This design was run with modified .lib files in place of the original ASAP7 PDK's. Gate delays, capacitances and power were changed (see the excerpt below), so these are not the results of the original ASAP7. The PDK's .lef, .gds and wire RC files are unchanged.

[src/rtl/ps2_mouse_receiver.sv]
// PS/2 device-to-host byte receiver. BYTE_READY pulses one cycle after the stop-bit edge.
// There is no backpressure: READ_ENABLE low aborts or blocks frames, and each byte is reported once.
module ps2_mouse_receiver #(
    parameter int TIMEOUT_CYCLES = 50000
) (
    input  logic       CLK,
    input  logic       RESET,
    input  logic       CLK_MOUSE_IN,
    input  logic       DATA_MOUSE_IN,
    input  logic       READ_ENABLE,
    output logic [7:0] BYTE_READ,
    output logic [1:0] BYTE_ERROR_CODE,
    output logic       BYTE_READY
);

    localparam int TW = ($clog2(TIMEOUT_CYCLES) < 1) ? 1 : $clog2(TIMEOUT_CYCLES);
    localparam logic [TW-1:0] TIMEOUT_LAST = TW'(TIMEOUT_CYCLES - 1);

    typedef enum logic [2:0] {
        IDLE,
        DATA,
        PARITY,
        STOP,
        DONE
    } state_t;

    state_t          state;
    logic            clk_meta;
    logic            clk_sync;
    logic            clk_prev;
    logic            data_meta;
    logic            data_sync;
    logic [2:0]      bit_cnt;
    logic [TW-1:0]   timeout_cnt;
    logic [7:0]      shift_reg;
    logic            parity_err;
    logic            fall;

    assign fall = clk_prev & ~clk_sync;

    always_ff @(posedge CLK) begin
        if (RESET) begin
            state           <= IDLE;
            clk_meta        <= 1'b1;
            clk_sync        <= 1'b1;
            clk_prev        <= 1'b1;
            data_meta       <= 1'b1;
            data_sync       <= 1'b1;
            bit_cnt         <= '0;
            timeout_cnt     <= '0;
            shift_reg       <= 8'h00;
            parity_err      <= 1'b0;
            BYTE_READ       <= 8'h00;
            BYTE_ERROR_CODE <= 2'b00;
            BYTE_READY      <= 1'b0;
        end else begin
            clk_meta   <= CLK_MOUSE_IN;
            clk_sync   <= clk_meta;
            clk_prev   <= clk_sync;
            data_meta  <= DATA_MOUSE_IN;
            data_sync  <= data_meta;
            BYTE_READY <= 1'b0;

            case (state)
                IDLE: begin
                    if (fall && READ_ENABLE && !data_sync) begin
                        state       <= DATA;
                        bit_cnt     <= '0;
                        timeout_cnt <= '0;
                    end
                end
                DATA, PARITY, STOP: begin
                    // Abort beats a coincident edge; an edge beats a coincident timeout.
                    if (!READ_ENABLE) begin
                        state <= IDLE;
                    end else if (fall) begin
                        timeout_cnt <= '0;
                        case (state)
                            DATA: begin
                                shift_reg[bit_cnt] <= data_sync;
                                if (bit_cnt == 3'd7) begin
                                    state <= PARITY;
                                end else begin
                                    bit_cnt <= bit_cnt + 3'd1;
                                end
                            end
                            PARITY: begin
                                parity_err <= ~(^shift_reg ^ data_sync);
                                state      <= STOP;
                            end
                            default: begin
                                // Outputs are loaded on entry to DONE so they are valid with the pulse.
                                BYTE_READ       <= shift_reg;
                                BYTE_ERROR_CODE <= {~data_sync, parity_err};
                                BYTE_READY      <= 1'b1;
                                state           <= DONE;
                            end
                        endcase
                    end else if (timeout_cnt == TIMEOUT_LAST) begin
                        state <= IDLE;
                    end else begin
                        timeout_cnt <= timeout_cnt + 1'b1;
                    end
                end
                default: begin
                    state <= IDLE;
                end
            endcase
        end
    end

endmodule

[config.mk]
export PLATFORM = asap7
export DESIGN_NAME = ps2_mouse_receiver
export DESIGN_NICKNAME = d
export VERILOG_FILES = /design/src/rtl/ps2_mouse_receiver.sv
export SDC_FILE = /design/constraint.sdc
export NUM_CORES = 1
export LEC_CHECK = 0
export ABC_AREA = 1
export BC_NLDM_LIB_FILES = /design/modified/asap7sc7p5t_AO_RVT_FF_nldm_211120.lib /design/modified/asap7sc7p5t_INVBUF_RVT_FF_nldm_220122.lib /design/modified/asap7sc7p5t_OA_RVT_FF_nldm_211120.lib /design/modified/asap7sc7p5t_SIMPLE_RVT_FF_nldm_211120.lib /design/modified/asap7sc7p5t_SEQ_RVT_FF_nldm_220123.lib
export BUFFER_PORTS_ARGS = -buffer_cell BUFx2_ASAP7_75t_R
export CORE_ASPECT_RATIO = 1.75
export CORE_MARGIN = 1.5
export CORE_UTILIZATION = 55
export CORNER = BC
export DETAILED_ROUTE_END_ITERATION = 12
export GPL_TIMING_DRIVEN = 0
export HOLD_SLACK_MARGIN = 15.0
export PLACE_DENSITY_LB_ADDON = 0.12
export REMOVE_ABC_BUFFERS = 1
export SLEW_MARGIN = 20
export SYNTH_ARGS = -nofsm -noshare
export SYNTH_HDL_FRONTEND = slang
export SYNTH_SLANG_ARGS = --single-unit
[constraint.sdc]
# times in ps, capacitances in fF
create_clock -name CLK -period 180 [get_ports CLK]
set_input_delay 18 -clock CLK [delete_from_list [all_inputs] [get_ports CLK]]
set_output_delay 18 -clock CLK [all_outputs]
set_load 10 [all_outputs]
[asap7_excerpts/config.mk]
# Excerpt of asap7/config.mk
# A value set with ?= is a default, which the design's own settings replace.
export DONT_USE_CELLS          = *x1p*_ASAP7* *xp*_ASAP7*
export DONT_USE_CELLS          += SDF* ICG*
export IO_PLACER_H             ?= M4
export IO_PLACER_V             ?= M5
export MIN_ROUTING_LAYER       ?= M2
export MIN_CLK_ROUTING_LAYER   ?= M4
export MAX_ROUTING_LAYER       ?= M7
[asap7_excerpts/tech.lef]
# Excerpt of asap7/lef/asap7_tech_1x_201209.lef
LAYER M1
  TYPE ROUTING ;
  DIRECTION VERTICAL ;
  PITCH 0.036 ;
  WIDTH 0.018 ;
END M1
LAYER M2
  TYPE ROUTING ;
  DIRECTION HORIZONTAL ;
  WIDTH 0.018 ;
  PITCH 0.045 0.036 ;
END M2
LAYER M3
  TYPE ROUTING ;
  DIRECTION VERTICAL ;
  PITCH 0.036 ;
  WIDTH 0.018 ;
END M3
LAYER M4
  TYPE ROUTING ;
  DIRECTION HORIZONTAL ;
  PITCH 0.048 ;
  WIDTH 0.024 ;
END M4
LAYER M5
  TYPE ROUTING ;
  DIRECTION VERTICAL ;
  PITCH 0.048 ;
  WIDTH 0.024 ;
END M5
LAYER M6
  TYPE ROUTING ;
  DIRECTION HORIZONTAL ;
  PITCH 0.064 ;
  WIDTH 0.032 ;
END M6
LAYER M7
  TYPE ROUTING ;
  DIRECTION VERTICAL ;
  PITCH 0.064 ;
  WIDTH 0.032 ;
  TYPE ROUTING ;
  DIRECTION VERTICAL ;
END M7
# Excerpt of asap7/lef/asap7sc7p5t_28_R_1x_220121a.lef
SITE asap7sc7p5t
  CLASS CORE ;
  SIZE 0.054 BY 0.270 ;
END asap7sc7p5t
[asap7_excerpts/setRC.tcl]
# Excerpt of asap7/setRC.tcl
# kohm/um and fF/um, for estimates until the routed wires are extracted.
set_layer_rc -layer M2 -resistance 4.62311E-02 -capacitance 1.84542E-01
set_layer_rc -layer M3 -resistance 3.63251E-02 -capacitance 1.53955E-01
set_layer_rc -layer M4 -resistance 2.03083E-02 -capacitance 1.89434E-01
set_layer_rc -layer M5 -resistance 1.93005E-02 -capacitance 1.71593E-01
set_layer_rc -layer M6 -resistance 1.18619E-02 -capacitance 1.76146E-01
set_layer_rc -layer M7 -resistance 1.25311E-02 -capacitance 1.47030E-01
set_wire_rc -signal -resistance 3.23151E-02 -capacitance 1.73323E-01
set_wire_rc -clock -resistance 5.13971E-02 -capacitance 1.44549E-01
[asap7_excerpts/modified/cells.lib]
/* modified .lib (not the original values) */
/* An excerpt, not the whole library; the values are the modified ones that the flow read. Cells:
   for some kinds of gate, the type with the most total area after synthesis of run 1. It also
   covers part of the worst setup path after layout of run 1. Delay tables are given for some arcs
   of that path, cut to the rows and columns near its slews and loads. The other tables are samples,
   cut to their first index points. All files have the units and conditions of the first. Everything
   else is left out. */
/* /design/modified/asap7sc7p5t_AO_RVT_FF_nldm_211120.lib (modified) */
library (asap7sc7p5t_AO_RVT_FF_nldm_211120) {
  delay_model : table_lookup;
  capacitive_load_unit (1,ff);
  leakage_power_unit : "1pW";
  time_unit : "1ps";
  voltage_unit : "1V";
  input_threshold_pct_fall : 50;
  input_threshold_pct_rise : 50;
  nom_voltage : 0.77;
  output_threshold_pct_fall : 50;
  output_threshold_pct_rise : 50;
  slew_lower_threshold_pct_fall : 10;
  slew_lower_threshold_pct_rise : 10;
  slew_upper_threshold_pct_fall : 90;
  slew_upper_threshold_pct_rise : 90;
  lu_table_template (delay_template_7x7_x1) {
    variable_1 : input_net_transition;
    variable_2 : total_output_net_capacitance;
  }
  power_lut_template (power_template_7x7_x1) {
    variable_1 : input_transition_time;
    variable_2 : total_output_net_capacitance;
  }
  cell (AOI21x1_ASAP7_75t_R) {
    area : 0.11664;
    leakage_power () {
      value : 37.1646;
    }
    pin (Y) {
      direction : output;
      function : "(!A1 * !B) + (!A2 * !B)";
      max_capacitance : 23.04;
      timing () {
        related_pin : "A1";
        timing_sense : negative_unate;
        timing_type : combinational;
        cell_fall (delay_template_7x7_x1) {
          index_1 ("20, 40");
          index_2 ("0.36, 0.72, 1.44");
          values ( \
            "5.9942, 6.81273, 8.29081", \
            "7.4425, 8.51808, 10.4621" \
          );
        }
      }
      internal_power () {
        related_pin : "B";
        when : "(!A1 * !A2)";
        rise_power (power_template_7x7_x1) {
          index_1 ("5, 10");
          index_2 ("0.36, 0.72");
          values ( \
            "0.191632, 0.194453", \
            "0.188407, 0.189972" \
          );
        }
      }
    }
    pin (A1) {
      direction : input;
      capacitance : 1.30178;
    }
    pin (A2) {
      direction : input;
      capacitance : 1.14426;
    }
    pin (B) {
      direction : input;
      capacitance : 1.3037;
    }
  }
}
/* /design/modified/asap7sc7p5t_INVBUF_RVT_FF_nldm_220122.lib (modified) */
library (asap7sc7p5t_INVBUF_RVT_FF_nldm_211120) {
  lu_table_template (delay_template_7x7_x1) {
    variable_1 : input_net_transition;
    variable_2 : total_output_net_capacitance;
  }
  cell (BUFx2_ASAP7_75t_R) {
    area : 0.0729;
    leakage_power () {
      value : 40.8799;
    }
    pin (Y) {
      direction : output;
      function : "A";
      max_capacitance : 92.16;
      timing () {
        related_pin : "A";
        timing_sense : positive_unate;
        timing_type : combinational;
        cell_rise (delay_template_7x7_x1) {
          index_1 ("5, 10, 20");
          index_2 ("1.44, 2.88, 5.76");
          values ( \
            "9.11143, 10.7535, 13.6653", \
            "10.2062, 11.8441, 14.7577", \
            "12.1465, 13.7741, 16.6803" \
          );
        }
      }
    }
    pin (A) {
      direction : input;
      capacitance : 0.55396;
    }
  }
  cell (INVx1_ASAP7_75t_R) {
    area : 0.04374;
    leakage_power () {
      value : 16.3081;
    }
    pin (Y) {
      direction : output;
      function : "!A";
      max_capacitance : 46.08;
    }
    pin (A) {
      direction : input;
      capacitance : 0.587996;
    }
  }
  cell (INVx2_ASAP7_75t_R) {
    area : 0.05832;
    pin (Y) {
      direction : output;
      function : "!A";
      max_capacitance : 92.16;
      timing () {
        related_pin : "A";
        timing_sense : negative_unate;
        timing_type : combinational;
        cell_fall (delay_template_7x7_x1) {
          index_1 ("20, 40");
          index_2 ("2.88, 5.76");
          values ( \
            "6.89195, 9.9057", \
            "8.83946, 12.8635" \
          );
        }
      }
    }
    pin (A) {
      direction : input;
      capacitance : 1.13559;
    }
  }
}
/* /design/modified/asap7sc7p5t_OA_RVT_FF_nldm_211120.lib (modified) */
library (asap7sc7p5t_OA_RVT_FF_nldm_211120) {
  lu_table_template (delay_template_7x7_x1) {
    variable_1 : input_net_transition;
    variable_2 : total_output_net_capacitance;
  }
  cell (OA21x2_ASAP7_75t_R) {
    area : 0.10206;
    leakage_power () {
      value : 49.7251;
    }
    pin (Y) {
      direction : output;
      function : "(A1 * B) + (A2 * B)";
      max_capacitance : 92.16;
    }
    pin (A1) {
      direction : input;
      capacitance : 0.77913;
    }
    pin (A2) {
      direction : input;
      capacitance : 0.817097;
    }
    pin (B) {
      direction : input;
      capacitance : 0.801764;
    }
  }
  cell (OAI21x1_ASAP7_75t_R) {
    area : 0.11664;
    pin (Y) {
      direction : output;
      function : "(!A1 * !A2) + (!B)";
      max_capacitance : 46.08;
      timing () {
        related_pin : "A2";
        timing_sense : negative_unate;
        timing_type : combinational;
        cell_fall (delay_template_7x7_x1) {
          index_1 ("5, 10, 20");
          index_2 ("11.52, 23.04, 46.08");
          values ( \
            "19.1592, 34.9824, 66.6186", \
            "19.8686, 35.7188, 67.3245", \
            "21.2741, 37.1174, 68.6794" \
          );
        }
      }
    }
    pin (A1) {
      direction : input;
      capacitance : 1.5614;
    }
    pin (A2) {
      direction : input;
      capacitance : 1.35944;
    }
    pin (B) {
      direction : input;
      capacitance : 1.7374;
    }
  }
}
/* /design/modified/asap7sc7p5t_SIMPLE_RVT_FF_nldm_211120.lib (modified) */
library (asap7sc7p5t_SIMPLE_RVT_FF_nldm_250407) {
  lu_table_template (delay_template_7x7) {
    variable_1 : input_net_transition;
    variable_2 : total_output_net_capacitance;
  }
  power_lut_template (power_template_7x7) {
    variable_1 : input_transition_time;
    variable_2 : total_output_net_capacitance;
  }
  cell (AND2x2_ASAP7_75t_R) {
    area : 0.08748;
    cell_leakage_power : 52.092;
    leakage_power () {
      value : 52.092;
    }
    pin (Y) {
      direction : output;
      function : "(A * B)";
      max_capacitance : 92.16;
      timing () {
        related_pin : "A";
        timing_sense : positive_unate;
        timing_type : combinational;
        cell_rise (delay_template_7x7) {
          index_1 ("5, 10, 20");
          index_2 ("1.44, 2.88, 5.76");
          values ( \
            "17.2986, 20.2606, 25.3701", \
            "18.4532, 21.4124, 26.5152", \
            "20.5138, 23.4887, 28.6066" \
          );
        }
      }
    }
    pin (A) {
      direction : input;
      capacitance : 0.735185;
    }
    pin (B) {
      direction : input;
      capacitance : 0.750114;
    }
  }
  cell (NAND2x1_ASAP7_75t_R) {
    area : 0.08748;
    cell_leakage_power : 55.4973;
    leakage_power () {
      value : 55.4973;
    }
    pin (Y) {
      direction : output;
      function : "(!A) + (!B)";
      max_capacitance : 46.08;
      internal_power () {
        related_pin : "B";
        rise_power (power_template_7x7) {
          index_1 ("5, 10");
          index_2 ("0.72, 1.44, 2.88");
          values ( \
            "0.217553, 0.237856, 0.256433", \
            "0.198421, 0.216036, 0.236525" \
          );
        }
      }
    }
    pin (A) {
      direction : input;
      capacitance : 0.971082;
    }
    pin (B) {
      direction : input;
      capacitance : 0.972495;
    }
  }
  cell (NAND3x2_ASAP7_75t_R) {
    area : 0.2916;
    pin (Y) {
      direction : output;
      function : "(!A) + (!B) + (!C)";
      max_capacitance : 92.16;
      timing () {
        related_pin : "A";
        timing_sense : negative_unate;
        timing_type : combinational;
        cell_rise (delay_template_7x7) {
          index_1 ("10, 20, 40");
          index_2 ("1.44, 2.88, 5.76, 11.52");
          values ( \
            "8.44577, 10.4634, 14.3483, 21.823", \
            "10.802, 13.3362, 17.4472, 24.9353", \
            "14.2125, 17.4747, 22.8296, 31.3329" \
          );
        }
      }
    }
    pin (A) {
      direction : input;
      capacitance : 2.60199;
    }
    pin (B) {
      direction : input;
      capacitance : 2.53885;
    }
    pin (C) {
      direction : input;
      capacitance : 2.35557;
    }
  }
  cell (NOR2x1_ASAP7_75t_R) {
    area : 0.08748;
    cell_leakage_power : 18.3492;
    leakage_power () {
      value : 18.3492;
    }
    pin (Y) {
      direction : output;
      function : "(!A * !B)";
      max_capacitance : 46.08;
    }
    pin (A) {
      direction : input;
      capacitance : 1.29643;
    }
    pin (B) {
      direction : input;
      capacitance : 1.31399;
    }
  }
  cell (NOR2x2_ASAP7_75t_R) {
    area : 0.1458;
    pin (Y) {
      direction : output;
      function : "(!A * !B)";
      max_capacitance : 92.16;
      timing () {
        related_pin : "A";
        timing_sense : negative_unate;
        timing_type : combinational;
        cell_fall (delay_template_7x7) {
          index_1 ("20, 40");
          index_2 ("5.76, 11.52, 23.04");
          values ( \
            "17.9012, 25.1702, 39.4826", \
            "23.1368, 31.79, 46.3397" \
          );
        }
      }
    }
    pin (A) {
      direction : input;
      capacitance : 2.50889;
    }
    pin (B) {
      direction : input;
      capacitance : 2.64963;
    }
  }
  cell (OR2x2_ASAP7_75t_R) {
    area : 0.08748;
    cell_leakage_power : 52.3315;
    leakage_power () {
      value : 52.3315;
    }
    pin (Y) {
      direction : output;
      function : "(A) + (B)";
      max_capacitance : 92.16;
      timing () {
        related_pin : "A";
        timing_sense : positive_unate;
        timing_type : combinational;
        cell_rise (delay_template_7x7) {
          index_1 ("5, 10");
          index_2 ("1.44, 2.88, 5.76");
          values ( \
            "11.7126, 13.644, 17.0487", \
            "12.9924, 14.9188, 18.3298" \
          );
        }
      }
    }
    pin (A) {
      direction : input;
      capacitance : 0.740614;
    }
    pin (B) {
      direction : input;
      capacitance : 0.737934;
    }
  }
  cell (XOR2x2_ASAP7_75t_R) {
    area : 0.16038;
    cell_leakage_power : 89.9004;
    leakage_power () {
      value : 89.9004;
    }
    pin (Y) {
      direction : output;
      function : "(A * !B) + (!A * B)";
      max_capacitance : 92.16;
      timing () {
        related_pin : "A";
        timing_sense : non_unate;
        timing_type : combinational;
        cell_rise (delay_template_7x7) {
          index_1 ("5, 10, 20");
          index_2 ("1.44, 2.88, 5.76");
          values ( \
            "25.1139, 27.9245, 32.7092", \
            "26.7091, 29.5243, 34.3079", \
            "29.4835, 32.3011, 37.0877" \
          );
        }
      }
    }
    pin (A) {
      direction : input;
      capacitance : 1.15516;
    }
    pin (B) {
      direction : input;
      capacitance : 1.25482;
    }
  }
}
/* /design/modified/asap7sc7p5t_SEQ_RVT_FF_nldm_220123.lib (modified) */
library (asap7sc7p5t_SEQ_RVT_FF_nldm_220123) {
  lu_table_template (delay_template_7x7) {
    variable_1 : input_net_transition;
    variable_2 : total_output_net_capacitance;
  }
  power_lut_template (passive_power_template_7x1) {
    variable_1 : input_transition_time;
  }
  cell (DFFHQNx1_ASAP7_75t_R) {
    area : 0.2916;
    leakage_power () {
      value : 117.544;
    }
    pin (QN) {
      direction : output;
      function : "IQN";
      max_capacitance : 46.08;
      timing () {
        related_pin : "CLK";
        timing_sense : non_unate;
        timing_type : rising_edge;
        cell_rise (delay_template_7x7) {
          index_1 ("10, 20");
          index_2 ("2.88, 5.76, 11.52");
          values ( \
            "30.4098, 36.7144, 47.7347", \
            "32.2028, 38.4943, 49.5046" \
          );
        }
      }
    }
    pin (CLK) {
      direction : input;
      capacitance : 0.464589;
      internal_power () {
        when : "(!D * !QN)";
        fall_power (passive_power_template_7x1) {
          index_1 ("5, 10, 20");
          values ( \
            "0.59125, 0.586477, 0.58223" \
          );
        }
      }
    }
    pin (D) {
      direction : input;
      capacitance : 0.553001;
    }
    ff (IQN,IQNN) {
      clocked_on : "CLK";
      next_state : "!D";
    }
  }
}
Results with the modified .lib:
# == Cells and area after synthesis of run 1, for the excerpt's cell types ==
# synth_cell_usage
lib_cell,count,area_um2
DFFHQNx1,47,13.705
AOI21x1,42,4.899
NAND2x1,53,4.636
INVx1,56,2.449
OA21x2,21,2.143
NOR2x1,17,1.487
OAI21x1,11,1.283
XOR2x2,6,0.962
OR2x2,9,0.787
NOR2x2,4,0.583
INVx2,9,0.525
BUFx2,6,0.437
NAND3x2,1,0.292
AND2x2,3,0.262
other types (13),67,7.990
total,352,42.442

# == Cell delays on the worst setup path of the routed design of run 1 ==
# Loads are pin plus wire capacitance. Wire resistance can move a delay away from a plain table lookup.
# layout_path_start
path_kind,register -> register
launch_clk_at_ps,28.7
# layout_path_arcs
lib_cell,arc,edge_in_out,input_wire_delay_ps,input_slew_ps,load_cap_fF,arc_delay_ps,out_arrival_ps
DFFHQNx1,CLK -> QN,rise -> rise,0.0,11.9,4.41,33.9,62.6
NOR2x2,A -> Y,rise -> fall,0.4,24.8,8.80,22.8,85.8
NAND3x2,A -> Y,fall -> rise,0.6,31.7,4.63,18.5,104.9
INVx2,A -> Y,rise -> fall,0.4,25.4,3.19,7.7,112.9
NAND3x1,B -> Y,fall -> rise,0.3,9.9,1.43,12.0,125.2
OAI21x1,A2 -> Y,rise -> fall,0.1,17.0,26.40,39.3,164.6
NAND2x1,B -> Y,fall -> rise,3.8,89.8,1.33,22.0,190.4
AOI21x1,A1 -> Y,rise -> fall,0.1,24.6,0.61,6.9,197.4
# layout_path_end
arrival_time_ps,197.5
required_time_ps,207.6
setup_slack_ps,10.1

Results with the modified .lib:
==> flow_summary.toml, run 1 <==
[finish]
nNetsFinal = 375
largest_reg_flops = 16
synthToLayoutAreaGrowth_pct = 8.349
drive_above_1_share_pct = 26.29
fillers = 449
n_antenna_cell = 0

[logic_synthesis]
synth-xor-area-share_pct = 3.023
synthDistinctLibCells = 27
ys_seq_elements = 47
synth_area_sq_um = 42.44
synth_comb_area_leader = "simple AND/OR/NAND/NOR gates"
synth-simple-area-share_pct = 29.71
ys.flop_type = "DFFHQNx1"
synth-async-reset-ratio_pct = 0
synthAdderAreaFrac_pct = 0
yosysSeqAreaShare_pct = 32.29
yosysWarnings = 1
netlist_instances = 352
synth-compound-area-share_pct = 25.18
synth_area_per_cell_sq_um = 0.1206

[timing]
max_slew.worst_pin.slew_ps = 114.5
max_freq_ghz = 5.885
hold_violations = 0
maxSlewHeadroom_pct = 64.22
finalMaxSlewViolations = 0
setup_viol = 0
final.setup_skew_ps = 1.812
rsz0062_at_grt = "false"
min_period_over_period_pct = 94.41
setup_tns_ps = 0
post-route-min-period_ps = 169.9
setup_ws_ps = 10.07

[place]
hpwl_um = 524.2
io_buffers = 15
routabilityCongestion = 0.5463
dp_slack_ps = 3.967

[clock_tree]
clock_latency_ps = 30
htreeDepth = 2
cts_tree = "done"
clk_pin_slew_ps = 13
cts_buffers = 5
cts_sinks = 47
clockBufferDepth = 2
cts_root_buf = "BUFx4"

[route]
wl_per_cell_um = 1.435
postRouteAntennaNets = 0
top_layer = "M5"
drt_pre_antenna_iters = 3
drt_iter0_markers = 22
vias_per_cell = 5.808
wl_um = 650
wl_m4_um = 18
vias = 2631
m2_length_um = 214
m3_length_um = 402
drc = 0

[critical_path]
startpoint_type = "register"
crit_required_ps = 208
worstPathMaxFanout = 15
arrival_ps = 198
path_class = "reg2reg"
endpoint_kind = "register"

[power]
p_leak_nw = 17.56
p_per_area_nw_per_um2 = 21270
peakVddDrop_mv = 5.424

[global_routing]
grt_pass1_wl_mm = 1.119
grt_pass1_vias = 2680
grt_max_degree = 35
overflow = 0
track_usage_pct = 6.211

[floorplanning]
coreArea_sq_um = 74.71
die_w_um = 9.640
num_rows = 42
die_h_um = 14.62
io_pins = 16
initial_core_util_pct = 56.81
die-area_sq_um = 140.9

[outcome]
status = "completed"

[min_path]
hold_path_class = "in2reg"

[job]
cap_violations = 0
-- metrics by stage --
step           hold WS, ps  cell area (sq um)  util (%)  total power [mW]  std cells
4_1_cts              15.38              45.84     61.36            0.9877        451
3_5_place_dp         21.92              44.96     60.19            0.8250        441
3_3_place_gp         21.79              44.96     60.19            0.8233        441
6_report             21.37              45.99     61.55            0.9781        453
5_1_grt              22.22              45.99     61.55             1.017        453
2_1_floorplan        14.31              41.42         -            0.7709        342
-- Yosys cell counts, types with 2 or more instances --
master    number  area, sq um
NAND2x1       53        4.636
NOR2x2         4       0.5832
BUFx2          6       0.4374
NOR2x1        17        1.487
AND2x2         3       0.2624
XOR2x2         6       0.9623
AND3x1         2       0.1750
XNOR2x2        2       0.3208
AOI21x1       42        4.899
OR2x2          9       0.7873
INVx2          9       0.5249
NAND3x1       10        1.604
AO21x1        23        2.012
BUFx3          2       0.1750
INVx1         56        2.449
DFFHQNx1      47        13.71
AOI211x1       2       0.3499
OR3x1          2       0.1750
NAND2x2       13        1.895
OAI21x1       11        1.283
OA21x2        21        2.143
OR4x1          7       0.7144
-- path summary, 6_finish.rpt --
path                                    start                          end  slack [ps]  cells after the start
setup / recovery  timeout_cnt[0]$_SDFFE_PP0P_  timeout_cnt[3]$_SDFFE_PP0P_          10                      7
hold / removal                          RESET  timeout_cnt[4]$_SDFFE_PP0P_          21                      2
setup reg to reg  timeout_cnt[0]$_SDFFE_PP0P_  timeout_cnt[3]$_SDFFE_PP0P_          10                      7
hold reg to reg          data_meta$_SDFF_PP1_         data_sync$_SDFF_PP1_          21                      1
-- final cells by class --
class	instances	area, sq um	share of cell area, %
Sequential cell	47	13.71	29.80
Clock buffer	6	0.5832	1.268
Tap cell	84	2.449	5.327
Timing Repair Buffer	21	1.531	3.329
Multi-Input combinational cell	228	24.58	53.46
Inverter	67	3.135	6.817
-- metal layers --
layer	global-route usage, %	up-vias
M1	-	1141
M2	10.01	1420
M3	15.95	51
M4	1.365	19
M5	1.992	0
M6	0	0
M7	0	-
-- where the power goes --
part	internal [mW]	switching, mW
clock network	0.0575	0.109
logic	0.101	0.339
registers	0.345	0.0265
total	0.504	0.474
-- critical path, cell delays in order, from the launching register on --
cell,delay [ps]
DFFHQNx1,34
NOR2x2,23
NAND3x2,18
INVx2,8
NAND3x1,12
OAI21x1,39
NAND2x1,22
AOI21x1,7
-- logic make-up after synthesis --
| logic type | Yosys count |
|---|---|
| AOI/OAI and AO/OA | 99 |
| xor gates and xnor gates | 8 |
| buffers and inverters | 77 |
| DFF | 47 |
| and+or+nand+nor | 121 |
-- cells in the final DEF (no fill, tap or decap), types with 4 or more instances in the layout --
master,synthesis,layout
INVx1,56,56
NAND2x1,53,53
DFFHQNx1,47,47
AOI21x1,42,42
AO21x1,23,23
BUFx2,6,22
OA21x2,21,21
NOR2x1,17,17
NAND2x2,13,13
OAI21x1,11,11
NAND3x1,10,10
INVx2,9,9
OR2x2,9,9
OR4x1,7,7
XOR2x2,6,6
BUFx4,0,5
NOR2x2,4,4
-- what timing repair did --
action,4_1_cts,5_1_grt
setup buffers,0,0
hold buffers,4,2
gates resized for setup,0,0
endpoints found under the hold margin,2,2
Note: power is estimated with default switching activity, not from simulation.
==> inputs of run 2 (changes only) <==
--- a/config.mk
+++ b/config.mk
@@ -5,7 +5,7 @@
 export SDC_FILE = /design/constraint.sdc
 export NUM_CORES = 1
 export LEC_CHECK = 0
-export ABC_AREA = 1
+export ABC_AREA = 0
 export BC_NLDM_LIB_FILES = /design/modified/asap7sc7p5t_AO_RVT_FF_nldm_211120.lib /design/modified/asap7sc7p5t_INVBUF_RVT_FF_nldm_220122.lib /design/modified/asap7sc7p5t_OA_RVT_FF_nldm_211120.lib /design/modified/asap7sc7p5t_SIMPLE_RVT_FF_nldm_211120.lib /design/modified/asap7sc7p5t_SEQ_RVT_FF_nldm_220123.lib
 export BUFFER_PORTS_ARGS = -buffer_cell BUFx2_ASAP7_75t_R
 export CORE_ASPECT_RATIO = 1.75
Results with the modified .lib:
==> flow_summary.toml, run 2 <==
[route]
wl_per_cell_um = 1.591
drt_pre_antenna_iters = 3
vias_per_cell = 6.216
m2_length_um = 202
wl_um = 611
drt_iter0_markers = 54
vias = 2387
postRouteAntennaNets = 0
m3_length_um = 366
wl_m4_um = 27
drc = 0

[timing]
rsz0062_at_grt = "false"
post-route-min-period_ps = 176.6
maxSlewHeadroom_pct = 67.03
finalMaxSlewViolations = 0
max_freq_ghz = 5.661
hold_violations = 0
setup_tns_ps = 0
setup_viol = 0
setup_ws_ps = 3.361
max_slew.worst_pin.slew_ps = 105.5
final.setup_skew_ps = 3.243
min_period_over_period_pct = 98.13

[logic_synthesis]
synthAdderAreaFrac_pct = 0
synth-simple-area-share_pct = 24.82
synth-async-reset-ratio_pct = 0
synthDistinctLibCells = 33
synth_area_sq_um = 35.78
synth_area_per_cell_sq_um = 0.1264
synthTopCellsByCount = "47 x DFFHQNx1, 39 x INVx1, 23 x NAND2x1"
synth-compound-area-share_pct = 24.25
ys.flop_type = "DFFHQNx1"
synth.top_cell.area_share_pct = 38.30
yosysWarnings = 1
yosysSeqAreaShare_pct = 38.30
netlist_instances = 283
synth.most_common_cell = "DFFHQNx1"
ys_seq_elements = 47
yosys-top-cells-area = "DFFHQNx1 38%, NAND2x1 5.6%, AOI21x1 4.9%"
synth-xor-area-share_pct = 3.627
yosysTopAreaCell = "DFFHQNx1"
synth_comb_area_leader = "simple AND/OR/NAND/NOR gates"

[power]
p_clk_share_pct = 28.8
p_per_area_nw_per_um2 = 13650
p_comb_share_pct = 11.8
p_leak_nw = 15.00
power.share.switching_pct = 30.47
p_sw_uw = 165.9
p_int_uw = 378.6
peakVddDrop_mv = 3.740
pwr-share-seq_pct = 59.4

[critical_path]
path_class = "reg2reg"
endpoint_kind = "register"
startpoint_type = "register"
cp_slowest_cell = "DFFHQNx2"
crit_buf_inv = 1
cpLargestDelayFamily = "simple AND/OR/NAND/NOR gates"
cp_slowest_stage_delay_ps = 38
worstPathMaxFanout = 7
cp_cell_sequence = "INVx1, OR4x2, OR3x2, NOR2x1, AND3x1, OA21x2"
arrival_ps = 199
crit_required_ps = 202

[global_routing]
grt_use_m2_pct = 10.24
grt_pass1_vias = 2369
overflow = 0
grt_busiest_layer = "M3"
grt_pass1_wl_mm = 1.000
track_usage_pct = 6.387
use_m3_pct = 16.04
grt_max_degree = 30
use_m4_pct = 1.909

[clock_tree]
htreeDepth = 2
clock_latency_ps = 29
clk_pin_slew_ps = 21
cts_buffers = 5
cts_root_buf = "BUFx2"
cts_tree = "done"
cts_sinks = 47
clockBufferDepth = 2

[place]
io_buffers = 15
dp_slack_ps = -37.14
routabilityCongestion = 0.5075
hpwl_um = 430.2

[job]
cap_violations = 0

[floorplanning]
die_w_um = 9.096
die_h_um = 13.67
die-area_sq_um = 124.3
io_pins = 16
initial_core_util_pct = 56.18
coreArea_sq_um = 63.69
num_rows = 39

[finish]
nNetsFinal = 310
synthToLayoutAreaGrowth_pct = 11.45
n_antenna_cell = 0
final_cell_mix = "42 x DFFHQNx1, 39 x INVx1, 27 x BUFx2"
layout_commonest_cell = "DFFHQNx1"
largest_reg_flops = 16
drive_above_1_share_pct = 31.70
fin_util_pct = 62.61

[outcome]
status = "completed"

[min_path]
hold_path_class = "in2reg"
run 2: kinds of logic after synthesis:
logic type                Yosys count
DFF                                47
xor gates and xnor gates            8
buffers and inverters              57
AOI/OAI and AO/OA                  75
and+or+nand+nor                    96
run 2: power groups by stage:
stage               combinational [mW]  sequential [mW]  clock (mW)
detailed placement              0.0529            0.338           0
global route                    0.0675            0.323       0.172
floorplan                       0.0399            0.338           0
finish                          0.0642            0.323       0.157
global placement                0.0528            0.338           0
CTS                             0.0600            0.323       0.160
run 2: path summary, 6_finish.rpt:
| path | start | endpoint | slack, ps | cells past startpoint |
|---|---|---|---|---|
| max | state[2]$_SDFFE_PP0P_ | shift_reg[1]$_SDFFE_PP0P_ | 3 | 6 |
| min | RESET | timeout_cnt[15]$_SDFFE_PP0P_ | 18 | 2 |
| max reg2reg | state[2]$_SDFFE_PP0P_ | shift_reg[1]$_SDFFE_PP0P_ | 3 | 6 |
| min reg2reg | clk_meta$_SDFF_PP1_ | clk_sync$_SDFF_PP1_ | 22 | 1 |
run 2: per-stage QoR:
| stage | instance area, sq um | instances | hold WS [ps] | power [mW] |
|---|---|---|---|---|
| 2_1_floorplan | 34.35 | 266 | 14.31 | 0.3775 |
| 3_3_place_gp | 37.72 | 359 | 21.73 | 0.3913 |
| 3_5_place_dp | 37.72 | 359 | 21.98 | 0.3912 |
| 4_1_cts | 39.50 | 380 | 17.89 | 0.5436 |
| 5_1_grt | 39.88 | 384 | 18.10 | 0.5628 |
| 6_report | 39.88 | 384 | 17.66 | 0.5445 |
run 2: cell type report:
cell class / instances / area, sq um
timing repair buffer: 32 / 2.493
inverter: 40 / 1.793
tap: 78 / 2.274
multi-input combinational: 179 / 18.95
fill: 393 / 23.81
clock inverter: 2 / 0.1458
clock buffer: 6 / 0.4374
sequential: 47 / 13.78
run 2: what timing repair did:
item / CTS / global route
endpoints found under the setup margin: 31 / 6
resized for setup: 7 / 2
hold endpoints to repair: 2 / 0
pin swaps: 2 / 2
setup buffers: 7 / 4
hold buffers: 6 / 0
run 2: layer usage:
metal,vias up,share of wire (%)
M1,1016,-
M2,1297,33
M3,58,60
M4,16,4.4
M5,0,2.5
M6,0,0
M7,-,0
==> inputs of run 3 (changes only) <==
--- a/config.mk
+++ b/config.mk
@@ -13,7 +13,6 @@
 export CORE_UTILIZATION = 55
 export CORNER = BC
 export DETAILED_ROUTE_END_ITERATION = 12
-export GPL_TIMING_DRIVEN = 0
 export HOLD_SLACK_MARGIN = 15.0
 export PLACE_DENSITY_LB_ADDON = 0.12
 export REMOVE_ABC_BUFFERS = 1
Results with the modified .lib:
==> flow_summary.toml, run 3 (synthesis results as in run 2) <==
[timing]
max_freq_ghz = 6.000
setup_tns_ps = 0
post-route-min-period_ps = 166.7
maxSlewHeadroom_pct = 84.24
hold_violations = 0
finalMaxSlewViolations = 0
setup_ws_ps = 13.33
min_period_over_period_pct = 92.60
max_slew.worst_pin.slew_ps = 50.43
rsz0062_at_grt = "false"
setup_viol = 0
final.setup_skew_ps = 2.526

[floorplanning]
die_w_um = 9.096
io_pins = 16
die_h_um = 13.67
die-area_sq_um = 124.3
coreArea_sq_um = 63.69
num_rows = 39
initial_core_util_pct = 56.18

[outcome]
status = "completed"

[finish]
fin_util_pct = 64.35
fillers = 366
drive_above_1_share_pct = 31.97
multi_input_area_sq_um = 18.85
n_antenna_cell = 0
largest_reg_flops = 16
layout_commonest_cell = "DFFHQNx1"
synthToLayoutAreaGrowth_pct = 14.55
seq_area_sq_um = 13.71
nNetsFinal = 323
final_cell_mix = "47 x DFFHQNx1, 39 x INVx1, 29 x BUFx2"

[global_routing]
grt_pass1_vias = 2419
overflow = 0
grt_max_degree = 28
track_usage_pct = 6.635
grt_pass1_wl_mm = 1.043

[min_path]
hold_path_class = "in2reg"

[route]
postRouteAntennaNets = 0
vias = 2478
vias_per_cell = 6.242
wl_um = 618
drc = 0
drt_iter0_markers = 24
drt_pre_antenna_iters = 5
wl_per_cell_um = 1.557

[critical_path]
path_class = "reg2reg"
endpoint_kind = "register"
crit_required_ps = 203
arrival_ps = 189
startpoint_type = "register"
worstPathMaxFanout = 3

[clock_tree]
cts_tree = "done"
hold_buffers = 5
postCtsSetupBuffers = 0
cts_sinks = 47
cts_root_buf = "BUFx2"
cts_buffers = 5
clock_latency_ps = 28
htreeDepth = 2
clk_pin_slew_ps = 19
cts.repair.resized = 0
clockBufferDepth = 2

[job]
cap_violations = 0

[power]
power_uw = 568.9
p_per_area_nw_per_um2 = 13880
peakVddDrop_mv = 3.606
p_leak_nw = 15.49

[place]
routabilityCongestion = 0.5124
dp_slack_ps = 11.08
io_buffers = 15
hpwl_um = 475.6
[run 3: final timing paths]
check	to	start	slack, ps	depth (start not counted)
max	parity_err$_SDFFE_PP0P_	shift_reg[7]$_SDFFE_PP0P_	13	6
min	shift_reg[2]$_SDFFE_PP0P_	RESET	17	3
max reg2reg	parity_err$_SDFFE_PP0P_	shift_reg[7]$_SDFFE_PP0P_	13	6
min reg2reg	data_sync$_SDFF_PP1_	data_meta$_SDFF_PP1_	22	1
[run 3: critical path: stages, from the launching register on]
cell and delay [ps]:
DFFHQNx1 33, XNOR2x2 30, XNOR2x2 23, XNOR2x2 28, XNOR2x1 17, OR4x1 23, AOI21x1 6
[run 3: through the flow]
stage,instances,hold WS [ps],area [sq um]
after global placement,382,21.65,39.73
final,397,16.97,40.98
after global routing,397,16.08,40.98
after floorplan,266,14.31,34.35
after detailed placement,382,21.86,39.73
after CTS,395,15.47,40.84
[run 3: cell type report]
class,count,share of cell area (%)
Clock buffer,8,1.814
Inverter,40,4.376
Timing Repair Buffer,45,8.822
Sequential cell,47,33.44
Multi-Input combinational cell,179,46.00
Tap cell,78,5.550
[run 3: where the power goes]
part           switching, mW  internal [mW]  leakage (nW)
sequential           0.00253          0.320          5.93
combinational         0.0448         0.0217          9.31
clock                  0.111         0.0687         0.250
total                  0.159          0.410          15.5
[run 3: metal layers]
metal,track usage [%],up-vias,routed length [um]
M7,0,-,0
M2,10.64,1336,190
M6,0,0,0
M4,1.670,15,31
M5,2.136,0,14
M1,-,1042,-
M3,17.02,85,382
